==> src/rtl/pipe_hazard_pkg.sv <==
// rtl/pipe_hazard_pkg.sv - shared types and constants for the pipeline hazard controller
package pipe_hazard_pkg;

    typedef enum logic [1:0] {
        ST_RUN   = 2'd0,
        ST_FLUSH = 2'd1,
        ST_DMISS = 2'd2
    } hz_state_e;

    localparam int FWD_RF = 0;

endpackage

==> src/rtl/fwd_select.sv <==
// rtl/fwd_select.sv - forwarding source select and load-use hazard for one source operand
module fwd_select
    import pipe_hazard_pkg::*;
#(
    parameter int REG_AW     = 5,
    parameter int FWD_STAGES = 2,
    parameter int SELW       = 2
) (
    input  logic [REG_AW-1:0]            i_rs,
    input  logic                         i_need,
    input  logic [FWD_STAGES*REG_AW-1:0] i_prod_rd,
    input  logic [FWD_STAGES-1:0]        i_prod_we,
    input  logic [FWD_STAGES-1:0]        i_prod_rdy,
    output logic [SELW-1:0]              o_sel,
    output logic                         o_hazard
);

    logic            w_hit;
    logic            w_rdy;
    logic [SELW-1:0] w_sel;

    // Scan oldest to youngest so the youngest matching producer wins.
    always_comb begin
        w_hit = 1'b0;
        w_rdy = 1'b0;
        w_sel = SELW'(FWD_RF);
        for (int k = FWD_STAGES; k >= 1; k--) begin
            if (i_need && i_prod_we[k-1] && (i_rs != '0) &&
                (i_prod_rd[(k-1)*REG_AW +: REG_AW] == i_rs)) begin
                w_hit = 1'b1;
                w_rdy = i_prod_rdy[k-1];
                w_sel = SELW'(k);
            end
        end
    end

    assign o_hazard = w_hit & ~w_rdy;
    assign o_sel    = o_hazard ? SELW'(FWD_RF) : w_sel;

endmodule

==> src/rtl/pipe_hazard_ctrl.sv <==
// rtl/pipe_hazard_ctrl.sv - operand forwarding, stall and flush control for an in-order pipeline
module pipe_hazard_ctrl
    import pipe_hazard_pkg::*;
#(
    parameter int REG_AW     = 5,
    parameter int NUM_SRC    = 2,
    parameter int FWD_STAGES = 2,
    parameter int FLUSH_CYC  = 1,
    localparam int SELW      = $clog2(FWD_STAGES + 1)
) (
    input  logic                         clk,
    input  logic                         rst_n,
    input  logic [NUM_SRC*REG_AW-1:0]    i_rs_addr,
    input  logic [NUM_SRC-1:0]           i_rs_need,
    input  logic [FWD_STAGES*REG_AW-1:0] i_prod_rd,
    input  logic [FWD_STAGES-1:0]        i_prod_we,
    input  logic [FWD_STAGES-1:0]        i_prod_rdy,
    input  logic                         i_mispredict,
    input  logic                         i_dcache_miss,
    input  logic                         i_icache_miss,
    output logic [NUM_SRC*SELW-1:0]      o_fwd_sel,
    output logic                         o_pc_stall,
    output logic                         o_ifid_stall,
    output logic                         o_idex_stall,
    output logic                         o_exma_stall,
    output logic                         o_ifid_flush,
    output logic                         o_idex_flush,
    output logic                         o_exma_flush,
    output logic                         o_mawb_flush,
    output logic [31:0]                  o_stall_cnt
);

    localparam int         FCNT_I    = (FLUSH_CYC > 1) ? FLUSH_CYC - 2 : 0;
    localparam logic [1:0] FCNT_INIT = FCNT_I[1:0];

    hz_state_e             r_state, w_state_nxt;
    logic [1:0]            r_fcnt, w_fcnt_nxt;
    logic                  r_pend, w_pend_nxt;
    logic [31:0]           r_stall_cnt;
    logic [NUM_SRC*SELW-1:0] w_sel;
    logic [NUM_SRC-1:0]    w_haz;
    logic                  w_dhaz;

    for (genvar n = 0; n < NUM_SRC; n++) begin : g_src
        fwd_select #(
            .REG_AW     (REG_AW),
            .FWD_STAGES (FWD_STAGES),
            .SELW       (SELW)
        ) u_fwd_select (
            .i_rs       (i_rs_addr[n*REG_AW +: REG_AW]),
            .i_need     (i_rs_need[n]),
            .i_prod_rd  (i_prod_rd),
            .i_prod_we  (i_prod_we),
            .i_prod_rdy (i_prod_rdy),
            .o_sel      (w_sel[n*SELW +: SELW]),
            .o_hazard   (w_haz[n])
        );
    end

    assign w_dhaz      = |w_haz;
    assign o_fwd_sel   = rst_n ? w_sel : '0;
    assign o_stall_cnt = r_stall_cnt;

    always_ff @(posedge clk) begin
        if (!rst_n) begin
            r_state <= ST_RUN;
            r_fcnt  <= 2'd0;
            r_pend  <= 1'b0;
        end else begin
            r_state <= w_state_nxt;
            r_fcnt  <= w_fcnt_nxt;
            r_pend  <= w_pend_nxt;
        end
    end

    always_comb begin
        w_state_nxt  = ST_RUN;
        w_fcnt_nxt   = r_fcnt;
        w_pend_nxt   = r_pend;
        o_pc_stall   = 1'b0;
        o_ifid_stall = 1'b0;
        o_idex_stall = 1'b0;
        o_exma_stall = 1'b0;
        o_ifid_flush = 1'b0;
        o_idex_flush = 1'b0;
        o_exma_flush = 1'b0;
        o_mawb_flush = 1'b0;
        if (!rst_n) begin
            o_ifid_flush = 1'b1;
            o_idex_flush = 1'b1;
            o_exma_flush = 1'b1;
            o_mawb_flush = 1'b1;
            w_pend_nxt   = 1'b0;
            w_fcnt_nxt   = 2'd0;
        end else if (i_dcache_miss) begin
            o_pc_stall   = 1'b1;
            o_ifid_stall = 1'b1;
            o_idex_stall = 1'b1;
            o_exma_stall = 1'b1;
            o_mawb_flush = 1'b1;
            w_state_nxt  = ST_DMISS;
            w_pend_nxt   = r_pend | i_mispredict;
        end else if (i_mispredict || r_pend) begin
            // A mispredict deferred by a dcache miss is replayed on the exit cycle.
            o_ifid_flush = 1'b1;
            o_idex_flush = 1'b1;
            o_pc_stall   = i_icache_miss;
            w_pend_nxt   = 1'b0;
            w_fcnt_nxt   = FCNT_INIT;
            w_state_nxt  = (FLUSH_CYC > 1) ? ST_FLUSH : ST_RUN;
        end else if (r_state == ST_FLUSH) begin
            o_ifid_flush = 1'b1;
            o_idex_flush = 1'b1;
            o_pc_stall   = i_icache_miss;
            if (r_fcnt == 2'd0) begin
                w_state_nxt = ST_RUN;
            end else begin
                w_state_nxt = ST_FLUSH;
                w_fcnt_nxt  = r_fcnt - 2'd1;
            end
        end else if (w_dhaz) begin
            o_pc_stall   = 1'b1;
            o_ifid_stall = 1'b1;
            o_idex_flush = 1'b1;
        end else if (i_icache_miss) begin
            o_pc_stall   = 1'b1;
            o_ifid_flush = 1'b1;
        end
    end

    always_ff @(posedge clk) begin
        if (!rst_n) begin
            r_stall_cnt <= 32'd0;
        end else if (o_pc_stall && (r_stall_cnt != 32'hFFFF_FFFF)) begin
            r_stall_cnt <= r_stall_cnt + 32'd1;
        end
    end

endmodule
==> config.mk <==
export PLATFORM = asap7
export DESIGN_NAME = pipe_hazard_ctrl
export DESIGN_NICKNAME = d
export VERILOG_FILES = /design/src/rtl/pipe_hazard_pkg.sv /design/src/rtl/fwd_select.sv /design/src/rtl/pipe_hazard_ctrl.sv
export SDC_FILE = /design/constraint.sdc
export NUM_CORES = 1
export LEC_CHECK = 0
export ABC_AREA = 1
export ABC_CLOCK_PERIOD_IN_PS = 720
export BUFFER_PORTS_ARGS = -buffer_cell BUFx2_ASAP7_75t_R
export CAP_MARGIN = 40
export CORE_MARGIN = 1.2
export CORE_UTILIZATION = 40
export CORNER = BC
export DETAILED_ROUTE_END_ITERATION = 10
export SETUP_SLACK_MARGIN = 50.0
export SLEW_MARGIN = 20
export SYNTH_ARGS = -nofsm -noshare
export SYNTH_HDL_FRONTEND = slang
export SYNTH_SLANG_ARGS = --single-unit
==> constraint.sdc <==
# times in ps, capacitances in fF
create_clock -name clk -period 720 [get_ports clk]
set_input_delay 144 -clock clk [delete_from_list [all_inputs] [get_ports clk]]
set_output_delay 144 -clock clk [all_outputs]
set_load 2 [all_outputs]
==> results of run 1 <==
==> kinds of logic after synthesis <==
group | count (synthesis) | synth area share
flip-flops | 37 | 0.184
AO/OA/AOI/OAI | 80 | 0.158
XOR/XNOR | 49 | 0.135
AND/OR/NAND/NOR | 203 | 0.424
buffers and inverters | 92 | 0.0996
==> sequential cells by signal (all words and copies together), names as in the netlist <==
| register | count |
|---|---|
| r_state | 2 |
| r_pend | 1 |
| o_stall_cnt | 32 |
| r_fcnt | 2 |
==> critical path, cell delays in order <==
cell and delay (ps):
BUFx2 16, INVx3 9, NAND2x1 11, NAND3x1 16, NOR2x1 15, NAND2x2 15, NAND2x2 9, OAI21x1 10
OAI21x1 16, NAND3x2 46, BUFx2 30
==> path summary, 6_finish.rpt <==
check	start	to	slack (ps)	cells after the start
max reg2reg	o_stall_cnt[0]	o_stall_cnt[19]	371	12
min	o_stall_cnt[22]	o_stall_cnt[22]	36	1
max	i_prod_rd[4]	o_pc_stall	228	11
min reg2reg	o_stall_cnt[22]	o_stall_cnt[22]	36	1
==> through the flow <==
step                      cells  area, µm²  hold slack (ps)
final                       618       66.6             36.4
after global routing        618       66.6             38.0
after CTS                   617       66.3             36.7
after detailed placement    609       65.0             36.5
after global placement      607       64.6             36.1
after floorplan             461       58.7             35.1
==> power groups by stage <==
stage	logic, mW	clock network [mW]	registers (mW)
after CTS	0.0534	0.0786	0.0787
final	0.0540	0.0781	0.0787
after floorplan	0.0427	0	0.0817
after global routing	0.0564	0.0812	0.0787
after global placement	0.0517	0	0.0818
after detailed placement	0.0533	0	0.0818
==> final cells by class <==
cell class              instances  area, µm²  share of cell area
multi-input cells             332       42.0               0.631
flip-flops and latches         37       10.8               0.162
repair buffers                 80       6.39              0.0958
inverters                      73       3.56              0.0534
well taps                      88       2.57              0.0385
clock buffers                   7       1.18              0.0177
clock inverters                 1      0.117             0.00175
==> cells in the mapped netlist, drive strengths merged <==
master | count | area, µm²
AND2 | 11 | 0.962
AND3 | 23 | 2.26
AND4 | 2 | 0.204
AND5 | 2 | 0.233
AO21 | 5 | 0.437
AOI21 | 36 | 4.20
AOI211 | 1 | 0.175
BUF | 19 | 2.29
DFFHQN | 37 | 10.8
INV | 73 | 3.56
NAND2 | 60 | 5.66
NAND3 | 42 | 9.49
NOR2 | 60 | 5.60
NOR3 | 3 | 0.481
OA211 | 2 | 0.233
OAI21 | 36 | 4.20
XNOR2 | 13 | 2.10
XOR2 | 36 | 5.82
==> routing by layer <==
layer / vias up / share of wire / track usage
M7: - / 0 / 0
M6: 0 / 0 / 0
M5: 0 / 0.044 / 0.0214
M4: 51 / 0.064 / 0.0192
M3: 132 / 0.49 / 0.134
M2: 2073 / 0.40 / 0.136
M1: 1565 / - / -
==> results by group, run 1 <==
Floorplan
  • Rows: 44
  • Die height: 14.5 µm
  • Die W: 14.5 µm
  • Initial core utilization: 0.410
  • Core Box Area: 143 µm²
  • IO Pins: 75
  • Die Area: 211 µm²

Final layout
  • Most frequent cells in the layout: 74 x BUFx2, 54 x INVx1, 54 x NOR2x1, 53 x NAND2x1, 37 x DFFHQNx1
  • Number of diodes: 0
  • Final nets: 560
  • FILL cells: 780
  • Commonest non-fill, non-tap cell in the layout: BUFx2
  • Synthesis-to-layout area growth: 13.6%
  • Fraction of layout cells with a size suffix above 1: 0.381
  • Final core utilization: 0.466

Pwr
  • Worst IR drop on VDD: 1.47 mV
  • Power Density: 3160 mW/mm²
  • Static leakage: 43.8 nW
  • Combinational fraction of design power: 0.256
  • Psw: 64.5 µW
  • Power, Total: 211 µW
  • Sequential power share: 0.373
  • Switching share of power: 0.306
  • Internal: 146 µW
  • Part of the power in the clock network: 0.371

CTS
  • Later-pin clock latency in the skew report: 44 ps
  • Resize count post-CTS: 0
  • CTS clk-pin slew, worst paths: 20 ps
  • Root buffer cell: BUFx4
  • Cts hold-fix bufs: 0
  • Setup repair bufs after CTS: 0
  • CTS H-tree lvls: 2
  • Clk sink count: 37
  • Deepest clock path buffer count: 2
  • CTS tree: done
  • CTS Buf Count: 5

Place
  • Routability cong.: 0.546
  • PortBufs: 74
  • Hpwl dp: 869 µm
  • DP Worst Slack: 227 ps

Hold path
  • Worst hold path class: flop to flop

Global routing
  • Largest net degree at the start of global routing: 30
  • GRT Total Usage: 0.0643
  • Vias in the first global route: 3853
  • GRT overflow: 0
  • First-pass GRT wire length: 1.76 mm

Synthesis
  • Area of the mapped netlist: 58.7 µm²
  • Mapped Cells: 461
  • Sequential fraction of the synthesis area: 0.184
  • Synth Warn #: 1
  • Syn avg cell area: 0.127 µm²
  • Syn_nets: 492
  • Synth Register Bits: 37
  • Netlist cell types: 31

Drt
  • DR iter-0 viols: 69
  • DR WL M3: 532 µm
  • Drt drc: 0
  • Routed length on M4: 70 µm
  • Final wirelength: 1.09 mm
  • Drt wl/cell: 1.76 µm
  • Vias per inst: 6.18
  • Via count: 3821
  • Drt pass-1 iters: 4
  • M2 wire length: 437 µm
  • Post-DRT Antenna Nets: 0

STA
  • Fmax: 2.03 GHz
  • RSZ-0062 raised after global routing: no
  • Setup TNS: 0 ps
  • Min setup slack post-route: 228 ps
  • Period utilization: 0.683
  • Endpoints failing setup: 0
  • Slew @ Worst Pin: 117 ps
  • Clock skew: 3.17 ps
  • Crit path time final: 492 ps
  • Final slew viol count: 0
  • Hold Violations, Final: 0
  • Worst slew margin: 0.635

Worst setup path
  • Crit start category: input port
  • CP max FO: 11
  • CP endpoint kind: primary output
  • Req. time, crit path: 576 ps
  • Worst EP arrival: 348 ps
  • Setup CP Type: input port to primary output

Run
  • Max cap viols: 0

Status
  • Status: finished clean
Note: power is estimated with default switching activity, not from simulation.
==> run 2, diff against run 1 <==
- ABC_AREA: 1 -> 0
- ABC_CLOCK_PERIOD_IN_PS: 720 -> 433
- PLACE_DENSITY: unset -> 0.67
- clock period: 720 -> 433 ps (I/O delays scaled with it)
==> results by group, run 2 <==
Worst setup path
  • Worst flop-to-flop path endpoint: o_stall_cnt[29] (was o_stall_cnt[19])
  • CP dominant cell by count: BUFx2
  • CP max-delay cell: AND5x1 (was NAND3x2)
  • Setup CP Type: input port to primary output (unchanged)
  • Register-to-register setup slack: 136 ps (was 371 ps)
  • CP max FO: 8 (was 11)
  • Delay-heaviest family, CP: simple AND/OR/NAND/NOR gates (unchanged)
  • Worst path bufs/invs: 3 (unchanged)
  • Crit start category: input port (unchanged)
  • Req. time, crit path: 346 ps (was 576 ps)
  • Worst EP arrival: 293 ps (was 348 ps)
  • Worst Reg-to-Reg Cells: 7 (was 12)
  • FF-to-FF Start: o_stall_cnt[2] (was o_stall_cnt[0])
  • Biggest cell delay along the critical path: 34 ps (was 46 ps)
  • CP cell instances: BUFx2 > XNOR2x2 > AND4x1 > AND5x1 > AOI22x1 > OR3x1 > BUFx3 > OA211x2 > BUFx2 (was BUFx2 > INVx3 > NAND2x1 > NAND3x1 > NOR2x1 > NAND2x2 > NAND2x2 > OAI21x1 > OAI21x1 > NAND3x2 > BUFx2)
  • CP endpoint kind: primary output (unchanged)

Synthesis
  • Synth area leaders: DFFHQNx1 31%, OR3x1 5.7%, XNOR2x2 5.5%, INVx1 5.2%, OA211x2 5.0% (was DFFHQNx1 18%, NAND3x2 10%, XOR2x2 9.0%, NOR2x1 8.0%, NAND2x1 7.9%)
  • Mapped Cells: 281 (was 461)
  • Most common flop cell mapped by yosys: DFFHQNx1 (unchanged)
  • Synth Warn #: 1 (unchanged)
  • Area of the mapped netlist: 35.1 µm² (was 58.7 µm²)
  • Count leader, synth: INVx1
  • Netlist cell types: 34 (was 31)
  • Syn_nets: 312 (was 492)
  • Synth Register Bits: 37 (unchanged)
  • Asr flop ratio synth: 0 (unchanged)
  • Top post-synthesis cells by count: 42 x INVx1, 37 x DFFHQNx1, 23 x OR3x1 (was 54 x INVx1, 54 x NOR2x1, 53 x NAND2x1)
  • Post-synth top area share: 0.307 (was 0.184)
  • Sequential fraction of the synthesis area: 0.307 (was 0.184)
  • Synth area leader: DFFHQNx1 (unchanged)
  • Syn avg cell area: 0.125 µm² (was 0.127 µm²)

Hold path
  • Beginning of the worst hold path: o_stall_cnt[11] (was o_stall_cnt[22])
  • Worst hold path class: flop to flop (unchanged)
  • WHS Endpoint: o_stall_cnt[11] (was o_stall_cnt[22])
  • Worst hold stages: 1 (unchanged)

Final layout
  • FILL cells: 488 (was 780)
  • Synthesis-to-layout area growth: 21.9% (was 13.6%)
  • Number of diodes: 0 (unchanged)
  • Final nets: 387 (was 560)
  • Fraction of layout cells with a size suffix above 1: 0.437 (was 0.381)
  • Commonest non-fill, non-tap cell in the layout: BUFx2 (unchanged)
  • Max FFs per register: 32 (unchanged)
  • Most frequent cells in the layout: 79 x BUFx2, 42 x INVx1, 37 x DFFHQNx1, 23 x OR3x1 (was 74 x BUFx2, 54 x INVx1, 54 x NOR2x1, 53 x NAND2x1, 37 x DFFHQNx1)

Global routing
  • First-pass GRT wire length: 1.18 mm (was 1.76 mm)
  • GRT Total Usage: 0.0642 (was 0.0643)
  • Largest net degree at the start of global routing: 35 (was 30)
  • GRT overflow: 0 (unchanged)
  • Vias in the first global route: 2743 (was 3853)

Drt
  • Vias per inst: 6.34 (was 6.18)
  • Via count: 2694 (was 3821)
  • Drt wl/cell: 1.74 µm (was 1.76 µm)
  • Final wirelength: 741 µm (was 1.09 mm)
  • DR iter-0 viols: 70 (was 69)
  • Post-DRT Antenna Nets: 0 (unchanged)
  • Drt pass-1 iters: 3 (was 4)
  • Drt drc: 0 (unchanged)

STA
  • Clock skew: 4.02 ps (was 3.17 ps)
  • RSZ-0062 raised after global routing: yes (was no)
  • Crit path time final: 379 ps
  • Worst hold slack: 41.5 ps (was 36.4 ps)
  • Worst slew margin: 0.738 (was 0.635)
  • Period utilization: 0.876
  • Endpoints failing setup: 0 (unchanged)
  • Hold Violations, Final: 0 (unchanged)
  • Setup TNS: 0 ps (unchanged)
  • Min setup slack post-route: 53.8 ps (was 228 ps)
  • Slew @ Worst Pin: 83.9 ps (was 117 ps)
  • Final slew viol count: 0 (unchanged)
  • Fmax: 2.64 GHz

Pwr
  • Static leakage: 27.2 nW (was 43.8 nW)
  • Power, Total: 257 µW (was 211 µW)
  • Worst IR drop on VDD: 1.54 mV (was 1.47 mV)
  • Power Density: 6010 mW/mm² (was 3160 mW/mm²)

Place
  • Hpwl dp: 581 µm (was 869 µm)
  • Routability cong.: 0.560 (was 0.546)
  • PortBufs: 74 (unchanged)
  • DP Worst Slack: 56.2 ps (was 227 ps)

CTS
  • Root buffer cell: BUFx2 (was BUFx4)
  • Clk sink count: 37 (unchanged)
  • CTS Buf Count: 5 (unchanged)
  • Later-pin clock latency in the skew report: 40 ps (was 44 ps)
  • Deepest clock path buffer count: 2 (unchanged)
  • CTS tree: done (unchanged)
  • CTS clk-pin slew, worst paths: 26 ps (was 20 ps)
  • CTS H-tree lvls: 2 (unchanged)

Run
  • Max cap viols: 0 (unchanged)

Floorplan
  • Rows: 34 (was 44)
  • IO Pins: 75 (unchanged)
  • Die Area: 139 µm² (was 211 µm²)
  • Die height: 11.8 µm (was 14.5 µm)
  • Die W: 11.8 µm (was 14.5 µm)
  • Initial core utilization: 0.412 (was 0.410)
  • Core Box Area: 85.3 µm² (was 143 µm²)

Status
  • Status: finished clean (unchanged)
[run 2: changes by cell type in the layout (fill, tap and decap cells not counted), moves of 23 or more]
cell     previous run  this run
AOI21x1            36         6
XOR2x2             33        10
NOR2x1             54        11
OR3x1               0        23
OAI21x1            36        13
NAND2x1            53        10
[run 2: timing repair]
item                                    in CTS  in global routing
hold buffers                                 0                  0
gates resized for setup                      0                  1
endpoints found under the setup margin       0                  1
setup buffers                                0                  2
[run 2: per-layer routing]
metal  wire length (µm)  GRT usage  part of all wire
M2                  287      0.129              0.39
M3                  337      0.127              0.45
M4                   84     0.0352              0.11
M5                   32     0.0231             0.043
M6                    0          0                 0
M7                    0          0                 0
[run 2: logic make-up (layout without fill, tap and decap cells)]
| logic type | Yosys count | after routing | synth area share |
|---|---|---|---|
| and+or+nand+nor | 103 | 104 | 0.289 |
| xor gates and xnor gates | 23 | 23 | 0.105 |
| buffers and inverters | 55 | 130 | 0.0839 |
| DFF | 37 | 37 | 0.307 |
| AOI/OAI and AO/OA | 63 | 63 | 0.215 |
[run 2: final cells by class]
cell class	count	area, µm²	share of cell area
Clock inverter	2	0.146	0.00341
Multi-Input combinational cell	190	21.6	0.504
Sequential cell	37	10.8	0.252
Inverter	43	1.90	0.0443
Timing Repair Buffer	79	5.83	0.136
Tap cell	68	1.98	0.0463
Clock buffer	6	0.598	0.0140
[run 2: worst reg2reg max path, delay by kind of cell (launching register included)]
family,cells,stage delay (ps)
AO/OA/AOI/OAI,1,9
AND/OR/NAND/NOR,6,227
flip-flops,1,49
[run 2: stage by stage]
step           cell area, µm²  std cells   util
3_3_place_gp             41.7        414  0.489
6_report                 42.8        425  0.502
3_5_place_dp             41.7        414  0.489
2_1_floorplan            35.1        281      -
5_1_grt                  42.8        425  0.502
4_1_cts                  42.5        422  0.498
[run 2: worst max path at each step]
stage / end / slack [ps] / cells after the start / startpoint
floorplan: o_pc_stall / 96 / 7 / i_prod_rd[2]
global placement: o_pc_stall / 57 / 9 / i_rs_addr[7]
detailed placement: o_pc_stall / 56 / 9 / i_rs_addr[7]
CTS: o_pc_stall / 56 / 9 / i_rs_addr[2]
global route: o_ifid_flush / 47 / 9 / i_rs_addr[1]
finish: o_ifid_flush / 54 / 9 / i_rs_addr[1]
[run 2: power by group]
group	switching (mW)	internal [mW]
logic	0.0228	0.0242
clock network	0.0463	0.0338
registers	0.00109	0.129
total	0.0702	0.187
==> run 3, diff against run 2 <==
- CORE_ASPECT_RATIO: unset -> 1.2
==> results by group, run 3 (same netlist as run 2, synthesis figures left out) <==
Status
  • Status: finished clean (unchanged)

Worst setup path
  • CP endpoint kind: primary output (unchanged)
  • Worst EP arrival: 282 ps (was 293 ps)
  • CP Capture Point: o_pc_stall (was o_ifid_flush)
  • CP max FO: 6 (was 8)
  • Req. time, crit path: 346 ps (about the same)
  • Worst flop-to-flop path endpoint: o_stall_cnt[29] (unchanged)
  • Worst path bufs/invs: 3 (unchanged)
  • FF-to-FF Start: o_stall_cnt[2] (unchanged)
  • Crit path launch: i_rs_addr[7] (was i_rs_addr[1])
  • CP max-delay cell: OR4x1 (was AND5x1)
  • Crit start category: input port (unchanged)
  • CP cell instances: BUFx2 > XOR2x2 > OR4x1 > OR4x1 > AOI211x1 > AOI211x1 > AND2x4 > INVx2 > BUFx2 (was BUFx2 > XNOR2x2 > AND4x1 > AND5x1 > AOI22x1 > OR3x1 > BUFx3 > OA211x2 > BUFx2)
  • Biggest cell delay along the critical path: 39 ps (was 34 ps)
  • WP depth: 9 (unchanged)
  • Register-to-register setup slack: 136 ps (about the same)
  • Delay-heaviest family, CP: simple AND/OR/NAND/NOR gates (unchanged)
  • Worst Reg-to-Reg Cells: 7 (unchanged)
  • Setup CP Type: input port to primary output (unchanged)

Global routing
  • GRT Total Usage: 0.0640 (was 0.0642)
  • Largest net degree at the start of global routing: 27 (was 35)
  • Vias in the first global route: 2748 (was 2743)
  • GRT overflow: 0 (unchanged)
  • First-pass GRT wire length: 1.20 mm (was 1.18 mm)

Run
  • Max cap viols: 0 (unchanged)

Final layout
  • Synthesis-to-layout area growth: 21.6% (was 21.9%)
  • Number of diodes: 0 (unchanged)
  • Commonest non-fill, non-tap cell in the layout: BUFx2 (unchanged)
  • Fraction of layout cells with a size suffix above 1: 0.438 (was 0.437)
  • Final Cell Area: 42.7 µm² (was 42.8 µm²)
  • Most frequent cells in the layout: 80 x BUFx2, 42 x INVx1, 37 x DFFHQNx1, 22 x OR3x1 (was 79 x BUFx2, 42 x INVx1, 37 x DFFHQNx1, 23 x OR3x1)
  • Max FFs per register: 32 (unchanged)
  • Final nets: 386 (was 387)

Pwr
  • Worst IR drop on VDD: 1.74 mV (was 1.54 mV)
  • Static leakage: 26.7 nW (was 27.2 nW)
  • Power, Total: 246 µW (was 257 µW)
  • Power Density: 5760 mW/mm² (was 6010 mW/mm²)

STA
  • Slew @ Worst Pin: 75.1 ps (was 83.9 ps)
  • Fmax: 2.71 GHz (was 2.64 GHz)
  • RSZ-0062 raised after global routing: no (was yes)
  • Hold Violations, Final: 0 (unchanged)
  • Period utilization: 0.851 (was 0.876)
  • Worst slew margin: 0.765 (was 0.738)
  • Crit path time final: 369 ps (was 379 ps)
  • Setup TNS: 0 ps (unchanged)
  • Final slew viol count: 0 (unchanged)
  • Clock skew: 3.66 ps (was 4.02 ps)
  • Endpoints failing setup: 0 (unchanged)

CTS
  • Cts hold-fix bufs: 0 (unchanged)
  • CTS H-tree lvls: 2 (unchanged)
  • Later-pin clock latency in the skew report: 39 ps (was 40 ps)
  • Root buffer cell: BUFx2 (unchanged)
  • CTS tree: done (unchanged)
  • Clk sink count: 37 (unchanged)
  • CTS Buf Count: 5 (unchanged)
  • CTS clk-pin slew, worst paths: 24 ps (was 26 ps)
  • Deepest clock path buffer count: 2 (unchanged)

Hold path
  • Worst hold path class: flop to flop (unchanged)
  • Worst hold stages: 1 (unchanged)

Drt
  • Drt wl/cell: 1.68 µm (was 1.74 µm)
  • Vias per inst: 6.27 (was 6.34)
  • DR iter-0 viols: 83 (was 70)
  • Post-DRT Antenna Nets: 0 (unchanged)
  • Drt pass-1 iters: 3 (unchanged)
  • Via count: 2696 (was 2694)
  • Final wirelength: 722 µm (was 741 µm)
  • Drt drc: 0 (unchanged)

Floorplan
  • Core Box Area: 84.7 µm² (was 85.3 µm²)
  • Die Area: 139 µm² (about the same)
  • Initial core utilization: 0.415 (was 0.412)
  • Die height: 12.7 µm (was 11.8 µm)
  • IO Pins: 75 (unchanged)
  • Die W: 11.0 µm (was 11.8 µm)
  • Rows: 37 (was 34)

Place
  • Hpwl dp: 593 µm (was 581 µm)
  • PortBufs: 74 (unchanged)
  • Post-DP Area: 41.8 µm² (was 41.7 µm²)
  • Routability cong.: 0.549 (was 0.560)
==> run 3: changes by cell type in the layout (fill, tap and decap cells not counted), sizes merged <==
cell  before  now
INV       45   44
AND2      10    9
BUF       85   86
==> run 3: how the worst min path moves through the flow <==
stage | slack [ps] | to | from
2_1_floorplan | 39 | o_stall_cnt[11] | o_stall_cnt[11]
3_3_place_gp | 42 | o_stall_cnt[11] | o_stall_cnt[11]
3_5_place_dp | 42 | o_stall_cnt[11] | o_stall_cnt[11]
4_1_cts | 42 | o_stall_cnt[11] | o_stall_cnt[11]
5_1_grt | 44 | o_stall_cnt[11] | o_stall_cnt[11]
6_report | 43 | o_stall_cnt[11] | o_stall_cnt[11]
==> run 3: report_power, final <==
| part | internal, mW | total, mW | switching (mW) |
|---|---|---|---|
| clock | 0.0253 | 0.0697 | 0.0444 |
| sequential | 0.129 | 0.130 | 0.00109 |
| combinational | 0.0238 | 0.0464 | 0.0225 |
| total | 0.178 | 0.246 | 0.0680 |
==> run 3: layout make-up <==
type                       instances  area, µm²
clock buffer                       7      0.554
timing repair buffer              79       5.83
tap                               74       2.16
inverter                          43       1.90
clock inverter                     1     0.0729
sequential                        37       10.8
fill                             521       42.0
multi-input combinational        189       21.4
==> run 3: timing repair <==
| action | 4_1_cts | 5_1_grt |
|---|---|---|
| gates resized for setup | 0 | 1 |
| setup endpoints to repair | 0 | 2 |
| setup buffers | 0 | 3 |
==> run 3: metal layers <==
| metal | track usage | wire length (µm) | part of all wire | up-vias |
|---|---|---|---|---|
| M1 | - | - | - | 1129 |
| M2 | 0.122 | 258 | 0.36 | 1399 |
| M3 | 0.134 | 365 | 0.51 | 124 |
| M4 | 0.0306 | 62 | 0.086 | 44 |
| M5 | 0.0244 | 35 | 0.048 | 0 |
| M6 | 0 | 0 | 0 | 0 |
| M7 | 0 | 0 | 0 | - |
==> run 3: per-stage QoR <==
step / util / cells / hold WS (ps) / setup WS (ps)
6_report: 0.504 / 430 / 42.7 / 64.5
5_1_grt: 0.504 / 430 / 43.9 / 57.4
4_1_cts: 0.501 / 427 / 42.3 / 56.2
3_5_place_dp: 0.494 / 419 / 41.7 / 57.2
3_3_place_gp: 0.494 / 419 / 41.9 / 58.4
2_1_floorplan: - / 281 / 38.9 / 95.6
